`src/rtl/uart_pkg.sv`:
```
// Shared UART baud-rate constants and divisor helper.
// Divisors are fixed point: integer clocks plus FRAC_W fraction bits.
package uart_pkg;

   localparam int UART_DIV_W    = 16;
   localparam int UART_FRAC_W   = 4;
   localparam int UART_OVS      = 16;
   localparam int UART_DEF_INT  = 9;
   localparam int UART_DEF_FRAC = 0;

   // Rounded clk/(baud*ovs) in units of 1/2^frac_w clock.
   // Upper bits are the integer divisor, low frac_w bits the fraction.
   function automatic logic [31:0] calc_div(
      input longint unsigned clk_hz,
      input longint unsigned baud,
      input int unsigned     ovs,
      input int unsigned     frac_w
   );
      longint unsigned w_den;
      longint unsigned w_num;
      w_den = baud * longint'(ovs);
      w_num = (clk_hz << frac_w) + (w_den >> 1);
      return 32'(w_num / w_den);
   endfunction

endpackage

```
`src/rtl/frac_prescaler.sv`:
```
// Fractional prescaler: divides clk by act_int + act_frac/2^FRAC_W.
// New divisors are taken only at a period boundary or while idle.
module frac_prescaler
   import uart_pkg::*;
#(
   parameter int DIV_W    = UART_DIV_W,
   parameter int FRAC_W   = UART_FRAC_W,
   parameter int DEF_INT  = UART_DEF_INT,
   parameter int DEF_FRAC = UART_DEF_FRAC
) (
   input  logic              i_clk,
   input  logic              i_rst,
   input  logic              i_en,
   input  logic [DIV_W-1:0]  i_div_int,
   input  logic [FRAC_W-1:0] i_div_frac,
   input  logic              i_load,
   output logic              o_tick
);

   logic [DIV_W-1:0]  r_cnt;
   logic [DIV_W-1:0]  r_act_int;
   logic [DIV_W-1:0]  r_pend_int;
   logic [FRAC_W-1:0] r_acc;
   logic [FRAC_W-1:0] r_act_frac;
   logic [FRAC_W-1:0] r_pend_frac;

   logic [FRAC_W:0]   w_sum;
   logic              w_carry;
   logic              w_idle_div;
   logic              w_run;
   logic [DIV_W-1:0]  w_last;
   logic              w_wrap;
   logic              w_swap;
   logic [DIV_W-1:0]  w_nxt_int;
   logic [FRAC_W-1:0] w_nxt_frac;

   assign w_sum      = {1'b0, r_acc} + {1'b0, r_act_frac};
   assign w_carry    = w_sum[FRAC_W];
   assign w_idle_div = (r_act_int == '0);
   assign w_run      = i_en && !w_idle_div;

   // With a carry the period stretches by one clock.
   assign w_last = w_carry ? r_act_int
                           : r_act_int - DIV_W'(1);
   assign w_wrap = w_run && (r_cnt == w_last);

   // A load landing on the wrap itself governs the new period.
   assign w_nxt_int  = i_load ? i_div_int  : r_pend_int;
   assign w_nxt_frac = i_load ? i_div_frac : r_pend_frac;
   assign w_swap     = w_wrap || !i_en || w_idle_div;

   always_ff @(posedge i_clk or posedge i_rst) begin
      if (i_rst) begin
         r_cnt       <= '0;
         r_acc       <= '0;
         r_act_int   <= DIV_W'(DEF_INT);
         r_act_frac  <= FRAC_W'(DEF_FRAC);
         r_pend_int  <= DIV_W'(DEF_INT);
         r_pend_frac <= FRAC_W'(DEF_FRAC);
      end else begin
         if (i_load) begin
            r_pend_int  <= i_div_int;
            r_pend_frac <= i_div_frac;
         end
         if (w_swap) begin
            r_act_int  <= w_nxt_int;
            r_act_frac <= w_nxt_frac;
         end
         if (!i_en) begin
            r_cnt <= '0;
            r_acc <= '0;
         end else if (w_wrap) begin
            r_cnt <= '0;
            r_acc <= w_sum[FRAC_W-1:0];
         end else if (w_run) begin
            r_cnt <= r_cnt + DIV_W'(1);
         end
      end
   end

   assign o_tick = w_wrap;

endmodule

```
`src/rtl/baud_gen.sv`:
```
// UART baud generator: oversample tick, bit tick and rx mid-bit tick.
// Phase counters advance on each prescaler wrap; outputs are registered.
module baud_gen
   import uart_pkg::*;
#(
   parameter int DIV_W    = UART_DIV_W,
   parameter int FRAC_W   = UART_FRAC_W,
   parameter int OVS      = UART_OVS,
   parameter int DEF_INT  = UART_DEF_INT,
   parameter int DEF_FRAC = UART_DEF_FRAC
) (
   input  logic              clk,
   input  logic              rst,
   input  logic              en,
   input  logic [DIV_W-1:0]  div_int,
   input  logic [FRAC_W-1:0] div_frac,
   input  logic              load,
   input  logic              rx_restart,
   output logic              en_rx,
   output logic              en_tx,
   output logic              rx_mid
);

   localparam int PH_W = $clog2(OVS);
   localparam logic [PH_W-1:0] PH_LAST = PH_W'(OVS - 1);
   localparam logic [PH_W-1:0] PH_MID  = PH_W'(OVS / 2 - 1);

   logic            w_tick;
   logic [PH_W-1:0] r_tx_ph;
   logic [PH_W-1:0] r_rx_ph;
   logic            r_en_rx;
   logic            r_en_tx;
   logic            r_rx_mid;

   frac_prescaler #(
      .DIV_W    (DIV_W),
      .FRAC_W   (FRAC_W),
      .DEF_INT  (DEF_INT),
      .DEF_FRAC (DEF_FRAC)
   ) u_presc (
      .i_clk      (clk),
      .i_rst      (rst),
      .i_en       (en),
      .i_div_int  (div_int),
      .i_div_frac (div_frac),
      .i_load     (load),
      .o_tick     (w_tick)
   );

   always_ff @(posedge clk or posedge rst) begin
      if (rst) begin
         r_tx_ph  <= '0;
         r_rx_ph  <= '0;
         r_en_rx  <= 1'b0;
         r_en_tx  <= 1'b0;
         r_rx_mid <= 1'b0;
      end else begin
         r_en_rx  <= w_tick;
         r_en_tx  <= w_tick && (r_tx_ph == PH_LAST);
         r_rx_mid <= w_tick && (r_rx_ph == PH_MID)
                     && !rx_restart;
         if (w_tick) begin
            r_tx_ph <= (r_tx_ph == PH_LAST) ? '0
                       : r_tx_ph + PH_W'(1);
         end
         // A start edge realigns rx phase even on a tick.
         if (rx_restart) begin
            r_rx_ph <= '0;
         end else if (w_tick) begin
            r_rx_ph <= (r_rx_ph == PH_LAST) ? '0
                       : r_rx_ph + PH_W'(1);
         end
      end
   end

   assign en_rx  = r_en_rx;
   assign en_tx  = r_en_tx;
   assign rx_mid = r_rx_mid;

endmodule
```
`config.mk`:
```
export PLATFORM = ihp-sg13g2
export DESIGN_NAME = baud_gen
export DESIGN_NICKNAME = d
export VERILOG_FILES = /design/src/rtl/uart_pkg.sv /design/src/rtl/frac_prescaler.sv /design/src/rtl/baud_gen.sv
export SDC_FILE = /design/constraint.sdc
export NUM_CORES = 1
export LEC_CHECK = 0
export BUFFER_PORTS_ARGS = -buffer_cell sg13g2_buf_2
export CORE_MARGIN = 25
export CORE_UTILIZATION = 50
export DETAILED_ROUTE_END_ITERATION = 16
export PLACE_DENSITY = 0.7
export SYNTH_ARGS = -nofsm -noshare
export SYNTH_HDL_FRONTEND = slang
export SYNTH_SLANG_ARGS = --single-unit
```
`constraint.sdc`:
```
create_clock -name clk -period 2.7 [get_ports clk]
set_clock_uncertainty 0.2 [all_clocks]
set_input_delay 0.405 -clock clk [delete_from_list [all_inputs] [get_ports clk]]
set_output_delay 0.405 -clock clk [all_outputs]
set_load 0.02 [all_outputs]
```
==> results of run 1 <==
[routing by layer]
layer	up-vias	track usage [%]
Metal1	1467	-
Metal2	1253	13.7
Metal3	31	9.16
Metal4	0	0
Metal5	-	0
[timing repair]
item                                    CTS  global route
endpoints found under the setup margin    0            25
setup buffers                             0             5
resized for setup                         0             1
hold buffers                              0             0
[layout make-up]
| cell class | count | area, sq um | area share [%] |
|---|---|---|---|
| inverter | 19 | 103 | 1.37 |
| clock buffer | 17 | 392 | 5.20 |
| sequential | 71 | 3480 | 46.1 |
| clock inverter | 9 | 49.0 | 0.650 |
| timing repair buffer | 61 | 494 | 6.55 |
| multi-input combinational | 265 | 3020 | 40.1 |
[kinds of logic (layout without fill, tap and decap cells)]
family                 Yosys count  after routing  synth area share [%]
AO/OA/AOI/OAI                   39             39                  5.84
XOR/XNOR                        34             34                  7.35
buffers and inverters           31            106                  3.32
flip-flops                      71             71                  51.8
multiplexers                    41             41                  11.1
AND/OR/NAND/NOR                151            151                  20.6
[stage by stage]
stage               util, %  cell area [sq um]  instances
finish                 57.7               7540        442
detailed placement     54.0               7050        411
CTS                    57.3               7490        437
global placement       54.0               7050        411
floorplan                 -               6710        367
global route           57.7               7540        442
[worst max path at each step]
stage                                            startpoint                           endpoint  slack [ns]  cells after the start
final                     u_presc.r_act_frac[0]$_DFFE_PP0P_  u_presc.r_act_frac[2]$_DFFE_PP0P_        0.19                     11
after global routing       u_presc.r_act_int[0]$_DFFE_PP1P_       u_presc.r_acc[1]$_DFFE_PP0P_     -0.0009                     11
after CTS                 u_presc.r_act_frac[0]$_DFFE_PP0P_       u_presc.r_acc[1]$_DFFE_PP0P_        0.11                     13
after detailed placement  u_presc.r_act_frac[0]$_DFFE_PP0P_  u_presc.r_act_frac[2]$_DFFE_PP0P_        0.13                     12
after global placement     u_presc.r_act_int[0]$_DFFE_PP1P_   u_presc.r_act_int[1]$_DFFE_PP0P_        0.19                     10
after floorplan           u_presc.r_act_frac[0]$_DFFE_PP0P_  u_presc.r_act_int[11]$_DFFE_PP0P_        0.55                     13
[state kept, by name, summed over array words and instances (netlist names)]
register / cells
u_presc.r_acc: 4
u_presc.r_act_int: 16
r_rx_ph: 4
u_presc.r_cnt: 16
r_tx_ph: 4
rx_mid: 1
u_presc.r_pend_int: 16
en_tx: 1
en_rx: 1
u_presc.r_pend_frac: 4
u_presc.r_act_frac: 4
[power by group through the flow]
| stage | clock [uW] | combinational [uW] | sequential (uW) |
|---|---|---|---|
| finish | 753 | 199 | 1540 |
| detailed placement | 0 | 194 | 1560 |
| global placement | 0 | 190 | 1560 |
| CTS | 771 | 196 | 1540 |
| floorplan | 0 | 149 | 1540 |
| global route | 814 | 222 | 1550 |
[Yosys cell counts (5+ instances only)]
cell	number
and2_1	10
a21oi_1	15
inv_1	19
buf_1	8
nand3_1	14
xor2_1	17
mux2_1	41
o21ai_1	15
nor2_1	36
and3_1	5
nand2b_1	9
dfrbpq_1	71
nand2_1	22
xnor2_1	17
nand4_1	14
nor3_1	11
a221oi_1	5
nand3b_1	5
nor2b_1	6
[worst register-to-register path: stages (launching register included)]
cell,delay [ns]
dfrbpq_1,0.21
a22oi_1,0.13
o21ai_1,0.11
a221oi_1,0.20
buf_1,0.15
nand4_1,0.15
mux2_1,0.16
a221oi_1,0.21
or4_1,0.19
and3_1,0.25
buf_1,0.24
mux2_1,0.21
==> results.sh, run 1 <==
export IMPL_max_freq_ghz=0.399
export IMPL_power_switching_uw=443
export IMPL_area_delta_synth_final_pct=12.3
export IMPL_drv_fanout=1
export IMPL_drcViolationCount=0
export IMPL_dieArea_sq_mm=0.0275
export IMPL_die_w_microns=166
export IMPL_fill_cells=678
export IMPL_final_setup_tns_ns=0
export IMPL_grt_pass1_wl_microns=18000
export IMPL_routed_top_layer="Metal4"
export IMPL_cts_max_level=4
export IMPL_syn_area_sq_mm=0.00671
export IMPL_cap_violations=0
export IMPL_path_max_fanout=8
export IMPL_die_h_microns=166
export IMPL_clkSlewWorstSetupHoldPaths_ns=0.03
export IMPL_vias=2751
export IMPL_first_global_vias=2915
export IMPL_hold_viol_final=0
export IMPL_cp_top_family="compound AO/OA/AOI/OAI gates"
export IMPL_tapCellCount=0
export IMPL_setup_slack_ns=0.191
export IMPL_p_total_uw=2500
export IMPL_p_int_uw=2050
export IMPL_ant_nets=0
export IMPL_synth_cell_type_count=31
export IMPL_diodes=0
export IMPL_rr_endpoint="u_presc.r_act_frac[2]$_DFFE_PP0P_"
export IMPL_place_congestion=0.456
export IMPL_status="complete, but fails checks"
export IMPL_drt_iter0_markers=140
export IMPL_final_cell_mix="71 x dfrbpq_1, 41 x mux2_1, 36 x nor2_1"
export IMPL_holdPathStages=2
export IMPL_syn_area_per_cell_sq_um=18.3
export IMPL_synth_flop_cell="dfrbpq_1"
export IMPL_cp_slowest_cell="and3_1"
export IMPL_holdPathEnd="r_rx_ph[1]$_DFFE_PP0P_"
export IMPL_drt_pass1_iter_count=4
export IMPL_netlist_area_leader_share_pct=51.8
export IMPL_insertion_delay_ns=0.34
export IMPL_ys_ff_latch=71
export IMPL_comb_power_share_pct=8.0
export IMPL_p_leak_uw=0.388
export IMPL_drive_gt1_share_pct=10.9
export IMPL_numPortBuffers=27
export IMPL_totalWireLength_microns=10800
export IMPL_switching_share_pct=17.7
export IMPL_fin_crit_sh_pct=92.9
export IMPL_fin_nets=460
export IMPL_worst_ep_required_time_ns=2.71
export IMPL_mostFrequentLayoutCell="dfrbpq_1"
export IMPL_power_frac_seq_pct=61.9
export IMPL_wl_metal2_microns=5860
export IMPL_wire_per_inst_microns=24.4
export IMPL_yosysWarningCount=1
export IMPL_critical_path_class="register to register"
export IMPL_rows=30
export IMPL_cts_root_buffer="buf_4"
export IMPL_io_pins=28
export IMPL_layout_min_cycle_time_ns=2.51
export IMPL_worstMarginPinSlew_ns=0.258
export IMPL_start_util_pct=51.4
export IMPL_metal4_length_microns=143
export IMPL_cpPeakStageDelay_ns=0.25
export IMPL_grt_start_max_net_pins=17
export IMPL_finalSetupViolCount=0
export IMPL_regToRegStartpoint="u_presc.r_act_frac[0]$_DFFE_PP0P_"
export IMPL_violations="max-fanout violations"
export IMPL_hold_ws_ns=0.0217
export IMPL_slew_headroom_pct=89.7
export IMPL_min_from="rx_restart"
export IMPL_synth_top_cell_by_area="dfrbpq_1"
export IMPL_cts_made_buffers=17
export IMPL_peakVddDrop_mv=3.38
export IMPL_antenna_found_initial=0
export IMPL_path_buf_inv=2
export IMPL_tritoncts="done"
export IMPL_seq_area_frac_synth_pct=51.8
export IMPL_syn_num_nets=392
export IMPL_synth_area_top_cells="dfrbpq_1 52%, mux2_1 11%, nor2_1 3.9%, xnor2_1 3.7%, xor2_1 3.7%"
export IMPL_grt_total_usage_pct=5.60
export IMPL_worst_r2r_path_depth=11
export IMPL_final_max_slew_viol_count=0
export IMPL_synthCells=367
export IMPL_core_sq_mm=0.0131
export IMPL_hold_path_class="primary input to register"
export IMPL_start_kind="register"
export IMPL_overflow=0
export IMPL_crit_chain="a22oi_1 -> o21ai_1 -> a221oi_1 -> buf_1 -> nand4_1 -> mux2_1 -> a221oi_1 -> or4_1 -> and3_1 -> buf_1 -> mux2_1"
export IMPL_wl_metal3_microns=4780
export IMPL_numClockSinks=71
export IMPL_power_per_cell_area_mw_per_mm2=331
export IMPL_post_dp_hpwl_microns=8070
export IMPL_cp_arrival_ns=2.52
export IMPL_reg2reg_slack_ns=0.19
export IMPL_vias_per_cell=6.22
export IMPL_clock_path_buffers=2
export IMPL_cp_end_kind="register"
export IMPL_dp_slack_ns=0.131
export IMPL_power_share_clock_pct=30.2
No activity file was read; power rests on OpenSTA's default activity.
==> inputs of run 2 (changes only) <==
--- a/config.mk
+++ b/config.mk
@@ -9,6 +9,7 @@
 export CORE_MARGIN = 25
 export CORE_UTILIZATION = 50
 export DETAILED_ROUTE_END_ITERATION = 16
+export HOLD_SLACK_MARGIN = 0.12
 export PLACE_DENSITY = 0.7
 export SYNTH_ARGS = -nofsm -noshare
 export SYNTH_HDL_FRONTEND = slang
==> run 2 against run 1 <==
  * The run still ends with max-fanout violations unresolved
  * Clock-buffer cell count unchanged
  * Sequential power barely moved
  * Non-clock buffer count is 27 higher
  * Maximum frequency rose by 0.64%
  * Routed wire length increased by 3.2%
  * Register-to-register slack gained 0.02 ns
  * Clock power is essentially flat
  * First-iteration DRC count down 10%
  * Critical path depth shrank 1
  * Flip-flop and latch count did not move
==> results.sh, run 2 (synthesis results as in run 1) <==
export IMPL_cap_violations=0
export IMPL_hold_ws_ns=0.122
export IMPL_fill_cells=646
export IMPL_path_max_fanout=8
export IMPL_area_delta_synth_final_pct=19.3
export IMPL_clkSlewWorstSetupHoldPaths_ns=0.03
export IMPL_drt_pass1_iter_count=4
export IMPL_drv_fanout=1
export IMPL_rows=30
export IMPL_status="complete, but fails checks"
export IMPL_vias=2810
export IMPL_numClockSinks=71
export IMPL_start_util_pct=51.4
export IMPL_insertion_delay_ns=0.34
export IMPL_violations="max-fanout violations"
export IMPL_cts_root_buffer="buf_4"
export IMPL_reg2reg_slack_ns=0.21
export IMPL_max_freq_ghz=0.401
export IMPL_wire_per_inst_microns=23.7
export IMPL_rsz0062_at_grt="false"
export IMPL_hold_path_class="register to register"
export IMPL_drt_iter0_markers=126
export IMPL_final_cell_mix="71 x dfrbpq_1, 41 x mux2_1, 36 x nor2_1"
export IMPL_final_setup_tns_ns=0
export IMPL_vias_per_cell=5.99
export IMPL_cp_end_kind="register"
export IMPL_layout_min_cycle_time_ns=2.49
export IMPL_overflow=0
export IMPL_fin_nets=487
export IMPL_reg_largest_list="u_presc.r_act_int (16), u_presc.r_cnt (16), u_presc.r_pend_int (16)"
export IMPL_grt_pass1_wl_microns=18700
export IMPL_grt_start_max_net_pins=17
export IMPL_cts_made_buffers=17
export IMPL_fin_crit_sh_pct=92.3
export IMPL_tapCellCount=0
export IMPL_post_dp_hpwl_microns=8070
export IMPL_dpl_cell_count=411
export IMPL_worst_ep_required_time_ns=2.72
export IMPL_final_max_slew_viol_count=0
export IMPL_cts_max_level=4
export IMPL_io_pins=28
export IMPL_p_total_uw=2520
export IMPL_ant_nets=0
export IMPL_fin_cells=469
export IMPL_power_per_cell_area_mw_per_mm2=314
export IMPL_die_h_microns=166
export IMPL_totalWireLength_microns=11100
export IMPL_dieArea_sq_mm=0.0275
export IMPL_grt_total_usage_pct=5.81
export IMPL_p_leak_uw=0.371
export IMPL_core_sq_mm=0.0131
export IMPL_finalSetupViolCount=0
export IMPL_worstMarginPinSlew_ns=0.261
export IMPL_peakVddDrop_mv=2.86
export IMPL_place_congestion=0.456
export IMPL_drcViolationCount=0
export IMPL_slew_headroom_pct=89.6
export IMPL_first_global_vias=3050
export IMPL_critical_path_class="register to register"
export IMPL_hold_viol_final=0
export IMPL_drive_gt1_share_pct=10.4
export IMPL_mostFrequentLayoutCell="dfrbpq_1"
export IMPL_die_w_microns=166
export IMPL_wl_metal3_microns=4900
export IMPL_numPortBuffers=27
export IMPL_clock_path_buffers=2
export IMPL_start_kind="register"
export IMPL_cp_arrival_ns=2.51
export IMPL_tritoncts="done"
export IMPL_wl_metal2_microns=6030
export IMPL_diodes=0
export IMPL_antenna_found_initial=0
export IMPL_metal4_length_microns=196
[run 2: critical path, cell delays in order (launching register included)]
cell      delay [ns]
dfrbpq_1        0.27
nor2b_1         0.19
nand4_1         0.19
nor4_2          0.17
nand4_1         0.17
a221oi_1        0.18
nand4_1         0.14
or4_1           0.29
and3_1          0.20
buf_1           0.21
mux2_1          0.17
[run 2: metrics by stage]
step,instance area [sq um],util (%),worst slack [ns]
after detailed placement,7050,54.0,0.131
after floorplan,6710,-,0.551
after global routing,8010,61.3,0.0106
after CTS,7980,61.1,0.108
final,8010,61.3,0.207
after global placement,7050,54.0,0.190
[run 2: area by class of cell]
class,instances,area (sq um),share of cell area (%)
clock buffers,17,392,4.89
multi-input cells,265,3020,37.7
clock inverters,9,49.0,0.612
inverters,19,103,1.29
flip-flops and latches,71,3480,43.4
repair buffers,88,963,12.0
[run 2: worst paths after layout]
kind                       cells past startpoint                             start                           endpoint
min in group asynchronous                      2                               rst  u_presc.r_act_int[14]$_DFFE_PP0P_
min                                            1   u_presc.r_pend_int[5]$_DFF_PP0_    u_presc.r_pend_int[5]$_DFF_PP0_
max reg2reg                                   10  u_presc.r_act_int[0]$_DFFE_PP1P_  u_presc.r_act_frac[2]$_DFFE_PP0P_
max                                           10  u_presc.r_act_int[0]$_DFFE_PP1P_  u_presc.r_act_frac[2]$_DFFE_PP0P_
max in group asynchronous                      5                               rst    u_presc.r_pend_int[0]$_DFF_PP1_
min reg2reg                                    1   u_presc.r_pend_int[5]$_DFF_PP0_    u_presc.r_pend_int[5]$_DFF_PP0_
[run 2: routing by layer]
layer | part of all wire [%] | vias to the layer above | track usage (%)
Metal1 | - | 1523 | -
Metal5 | 0 | - | 0
Metal4 | 1.8 | 0 | 0
Metal3 | 44 | 28 | 9.28
Metal2 | 54 | 1259 | 14.5
[run 2: what timing repair did]
action | 4_1_cts | 5_1_grt
setup buffers | 0 | 2
hold buffers | 30 | 0
setup endpoints to repair | 0 | 25
endpoints found under the hold margin | 30 | 0
resized for setup | 0 | 1
[run 2: where the power goes]
group	internal [uW]	switching [uW]
Sequential	1500	49.1
Combinational	118	99.2
Clock	456	298
Total	2070	446
==> inputs of run 3 (changes only) <==
--- a/config.mk
+++ b/config.mk
@@ -6,11 +6,13 @@
 export NUM_CORES = 1
 export LEC_CHECK = 0
 export BUFFER_PORTS_ARGS = -buffer_cell sg13g2_buf_2
-export CORE_MARGIN = 25
+export CORE_MARGIN = 20
 export CORE_UTILIZATION = 50
 export DETAILED_ROUTE_END_ITERATION = 16
 export HOLD_SLACK_MARGIN = 0.12
+export MAX_ROUTING_LAYER = Metal4
 export PLACE_DENSITY = 0.7
+export RECOVER_POWER = 25
 export SYNTH_ARGS = -nofsm -noshare
 export SYNTH_HDL_FRONTEND = slang
 export SYNTH_SLANG_ARGS = --single-unit
==> run 3 against run 2 <==
  * The flow still finishes with violations (max-fanout violations)
  * Core utilization grew 1.4 points
  * Total power is 0.82% lower
  * Sequential power about the same
  * Cell count fell by 0.85%
==> results.sh, run 3 (synthesis results as in run 1) <==
export IMPL_post_dp_hpwl_microns=8040
export IMPL_start_kind="register"
export IMPL_fin_nets=483
export IMPL_drive_gt1_share_pct=9.89
export IMPL_crit_chain="nor2_1 -> nand4_1 -> nor4_1 -> nand4_1 -> a221oi_1 -> nand4_1 -> or4_1 -> buf_1 -> buf_1 -> or3_1 -> a21oi_1"
export IMPL_drcViolationCount=0
export IMPL_drt_iter0_markers=105
export IMPL_cts_max_level=4
export IMPL_rsz0062_at_grt="false"
export IMPL_regToRegStartpoint="u_presc.r_act_int[5]$_DFFE_PP0P_"
export IMPL_final_max_slew_viol_count=0
export IMPL_core_sq_mm=0.0127
export IMPL_die_w_microns=156
export IMPL_area_delta_synth_final_pct=18.5
export IMPL_wire_per_inst_microns=23.5
export IMPL_clkSlewWorstSetupHoldPaths_ns=0.03
export IMPL_tapCellCount=0
export IMPL_rows=29
export IMPL_cp_depth=11
export IMPL_worst_r2r_path_depth=11
export IMPL_hold_path_class="register to register"
export IMPL_layout_min_cycle_time_ns=2.49
export IMPL_cts_root_buffer="buf_4"
export IMPL_cp_slowest_cell="or4_1"
export IMPL_diodes=0
export IMPL_reg_largest_list="u_presc.r_act_int (16), u_presc.r_cnt (16), u_presc.r_pend_int (16)"
export IMPL_grt_start_max_net_pins=17
export IMPL_fin_cells=465
export IMPL_numPortBuffers=27
export IMPL_holdPathStages=1
export IMPL_start_util_pct=52.9
export IMPL_finalSetupViolCount=0
export IMPL_totalWireLength_microns=10900
export IMPL_peakVddDrop_mv=3.06
export IMPL_cp_end_kind="register"
export IMPL_drv_fanout=1
export IMPL_ant_nets=0
export IMPL_cp_top_family="simple AND/OR/NAND/NOR gates"
export IMPL_critical_path_class="register to register"
export IMPL_cpPeakStageDelay_ns=0.27
export IMPL_fin_crit_sh_pct=92.3
export IMPL_slew_headroom_pct=89.5
export IMPL_violations="max-fanout violations"
export IMPL_final_cell_mix="71 x dfrbpq_1, 41 x mux2_1, 36 x nor2_1"
export IMPL_grt_total_usage_pct=9.09
export IMPL_tritoncts="done"
export IMPL_cpMostUsedCell="nand4_1"
export IMPL_final_setup_tns_ns=0
export IMPL_drt_pass1_iter_count=6
export IMPL_min_from="u_presc.r_pend_int[12]$_DFF_PP0_"
export IMPL_cts_made_buffers=17
export IMPL_worst_ep_required_time_ns=2.70
export IMPL_vias=2842
export IMPL_overflow=0
export IMPL_path_max_fanout=8
export IMPL_hold_viol_final=0
export IMPL_dieArea_sq_mm=0.0243
export IMPL_crit_end="u_presc.r_acc[1]$_DFFE_PP0P_"
export IMPL_fill_cells=622
export IMPL_reg2reg_slack_ns=0.21
export IMPL_cap_violations=0
export IMPL_antenna_found_initial=0
export IMPL_cp_arrival_ns=2.49
export IMPL_max_freq_ghz=0.401
export IMPL_numClockSinks=71
export IMPL_dp_slack_ns=0.265
export IMPL_path_buf_inv=2
export IMPL_io_pins=28
export IMPL_power_per_cell_area_mw_per_mm2=314
export IMPL_die_h_microns=156
export IMPL_clock_path_buffers=2
export IMPL_insertion_delay_ns=0.33
export IMPL_grt_pass1_wl_microns=18100
export IMPL_status="complete, but fails checks"
export IMPL_startpoint="u_presc.r_act_int[5]$_DFFE_PP0P_"
export IMPL_dpl_cell_count=410
export IMPL_ctsResizeCount=0
export IMPL_place_congestion=0.594
export IMPL_rr_endpoint="u_presc.r_acc[1]$_DFFE_PP0P_"
export IMPL_mostFrequentLayoutCell="dfrbpq_1"
export IMPL_p_leak_uw=0.350
export IMPL_worstMarginPinSlew_ns=0.264
export IMPL_setup_slack_ns=0.209
export IMPL_first_global_vias=2967
export IMPL_vias_per_cell=6.11
run 3: changes by cell type in the layout (fill, tap and decap cells not counted), sizes merged:
cell / change
dlygate4sd3: -1
buf: -3
run 3: worst reg2reg max path: stages (launching register included):
cell and delay (ns):
dfrbpq_1 0.21, nor2_1 0.23, nand4_1 0.24, nor4_1 0.20
nand4_1 0.15, a221oi_1 0.17, nand4_1 0.13, or4_1 0.27
buf_1 0.17, buf_1 0.14, or3_1 0.16, a21oi_1 0.08
run 3: timing repair:
action / CTS / global route
hold endpoints to repair: 29 / 0
endpoints found under the setup margin: 0 / 0
hold buffers: 29 / 0
setup buffers: 0 / 0
run 3: per-stage QoR:
step / util [%] / total power [uW] / hold WS (ns) / area [sq um]
6_report: 62.7 / 2500 / 0.120 / 7960
3_3_place_gp: 55.5 / 1750 / 0.0659 / 7040
4_1_cts: 62.8 / 2510 / 0.124 / 7960
5_1_grt: 62.7 / 2580 / 0.129 / 7960
2_1_floorplan: - / 1690 / 0.0549 / 6710
3_5_place_dp: 55.5 / 1750 / 0.0674 / 7040
run 3: per-layer routing:
layer	GRT usage [%]	up-vias	wire length, microns
Metal5	-	-	0
Metal4	0	0	257
Metal3	10.5	58	4730
Metal2	16.4	1269	5920
Metal1	-	1515	-
run 3: layout make-up:
class	count	area, sq um	area share [%]
clock inverter	9	49.0	0.616
timing repair buffer	84	922	11.6
inverter	19	103	1.30
sequential	71	3480	43.7
multi-input combinational	265	3010	37.9
clock buffer	17	392	4.93
run 3: worst min-delay path by stage:
stage / to / slack (ns)
CTS: u_presc.r_act_frac[3]$_DFFE_PP0P_ / 0.12
floorplan: r_tx_ph[3]$_DFFE_PP0P_ / 0.05
detailed placement: r_tx_ph[3]$_DFFE_PP0P_ / 0.07
global placement: r_tx_ph[3]$_DFFE_PP0P_ / 0.07
finish: u_presc.r_pend_int[12]$_DFF_PP0_ / 0.12
global route: u_presc.r_act_frac[3]$_DFFE_PP0P_ / 0.13
run 3: report_power, final:
part           total (uW)  switching [uW]  internal, uW
sequential           1540            44.2          1500
clock                 733             277           455
combinational         222             104           118
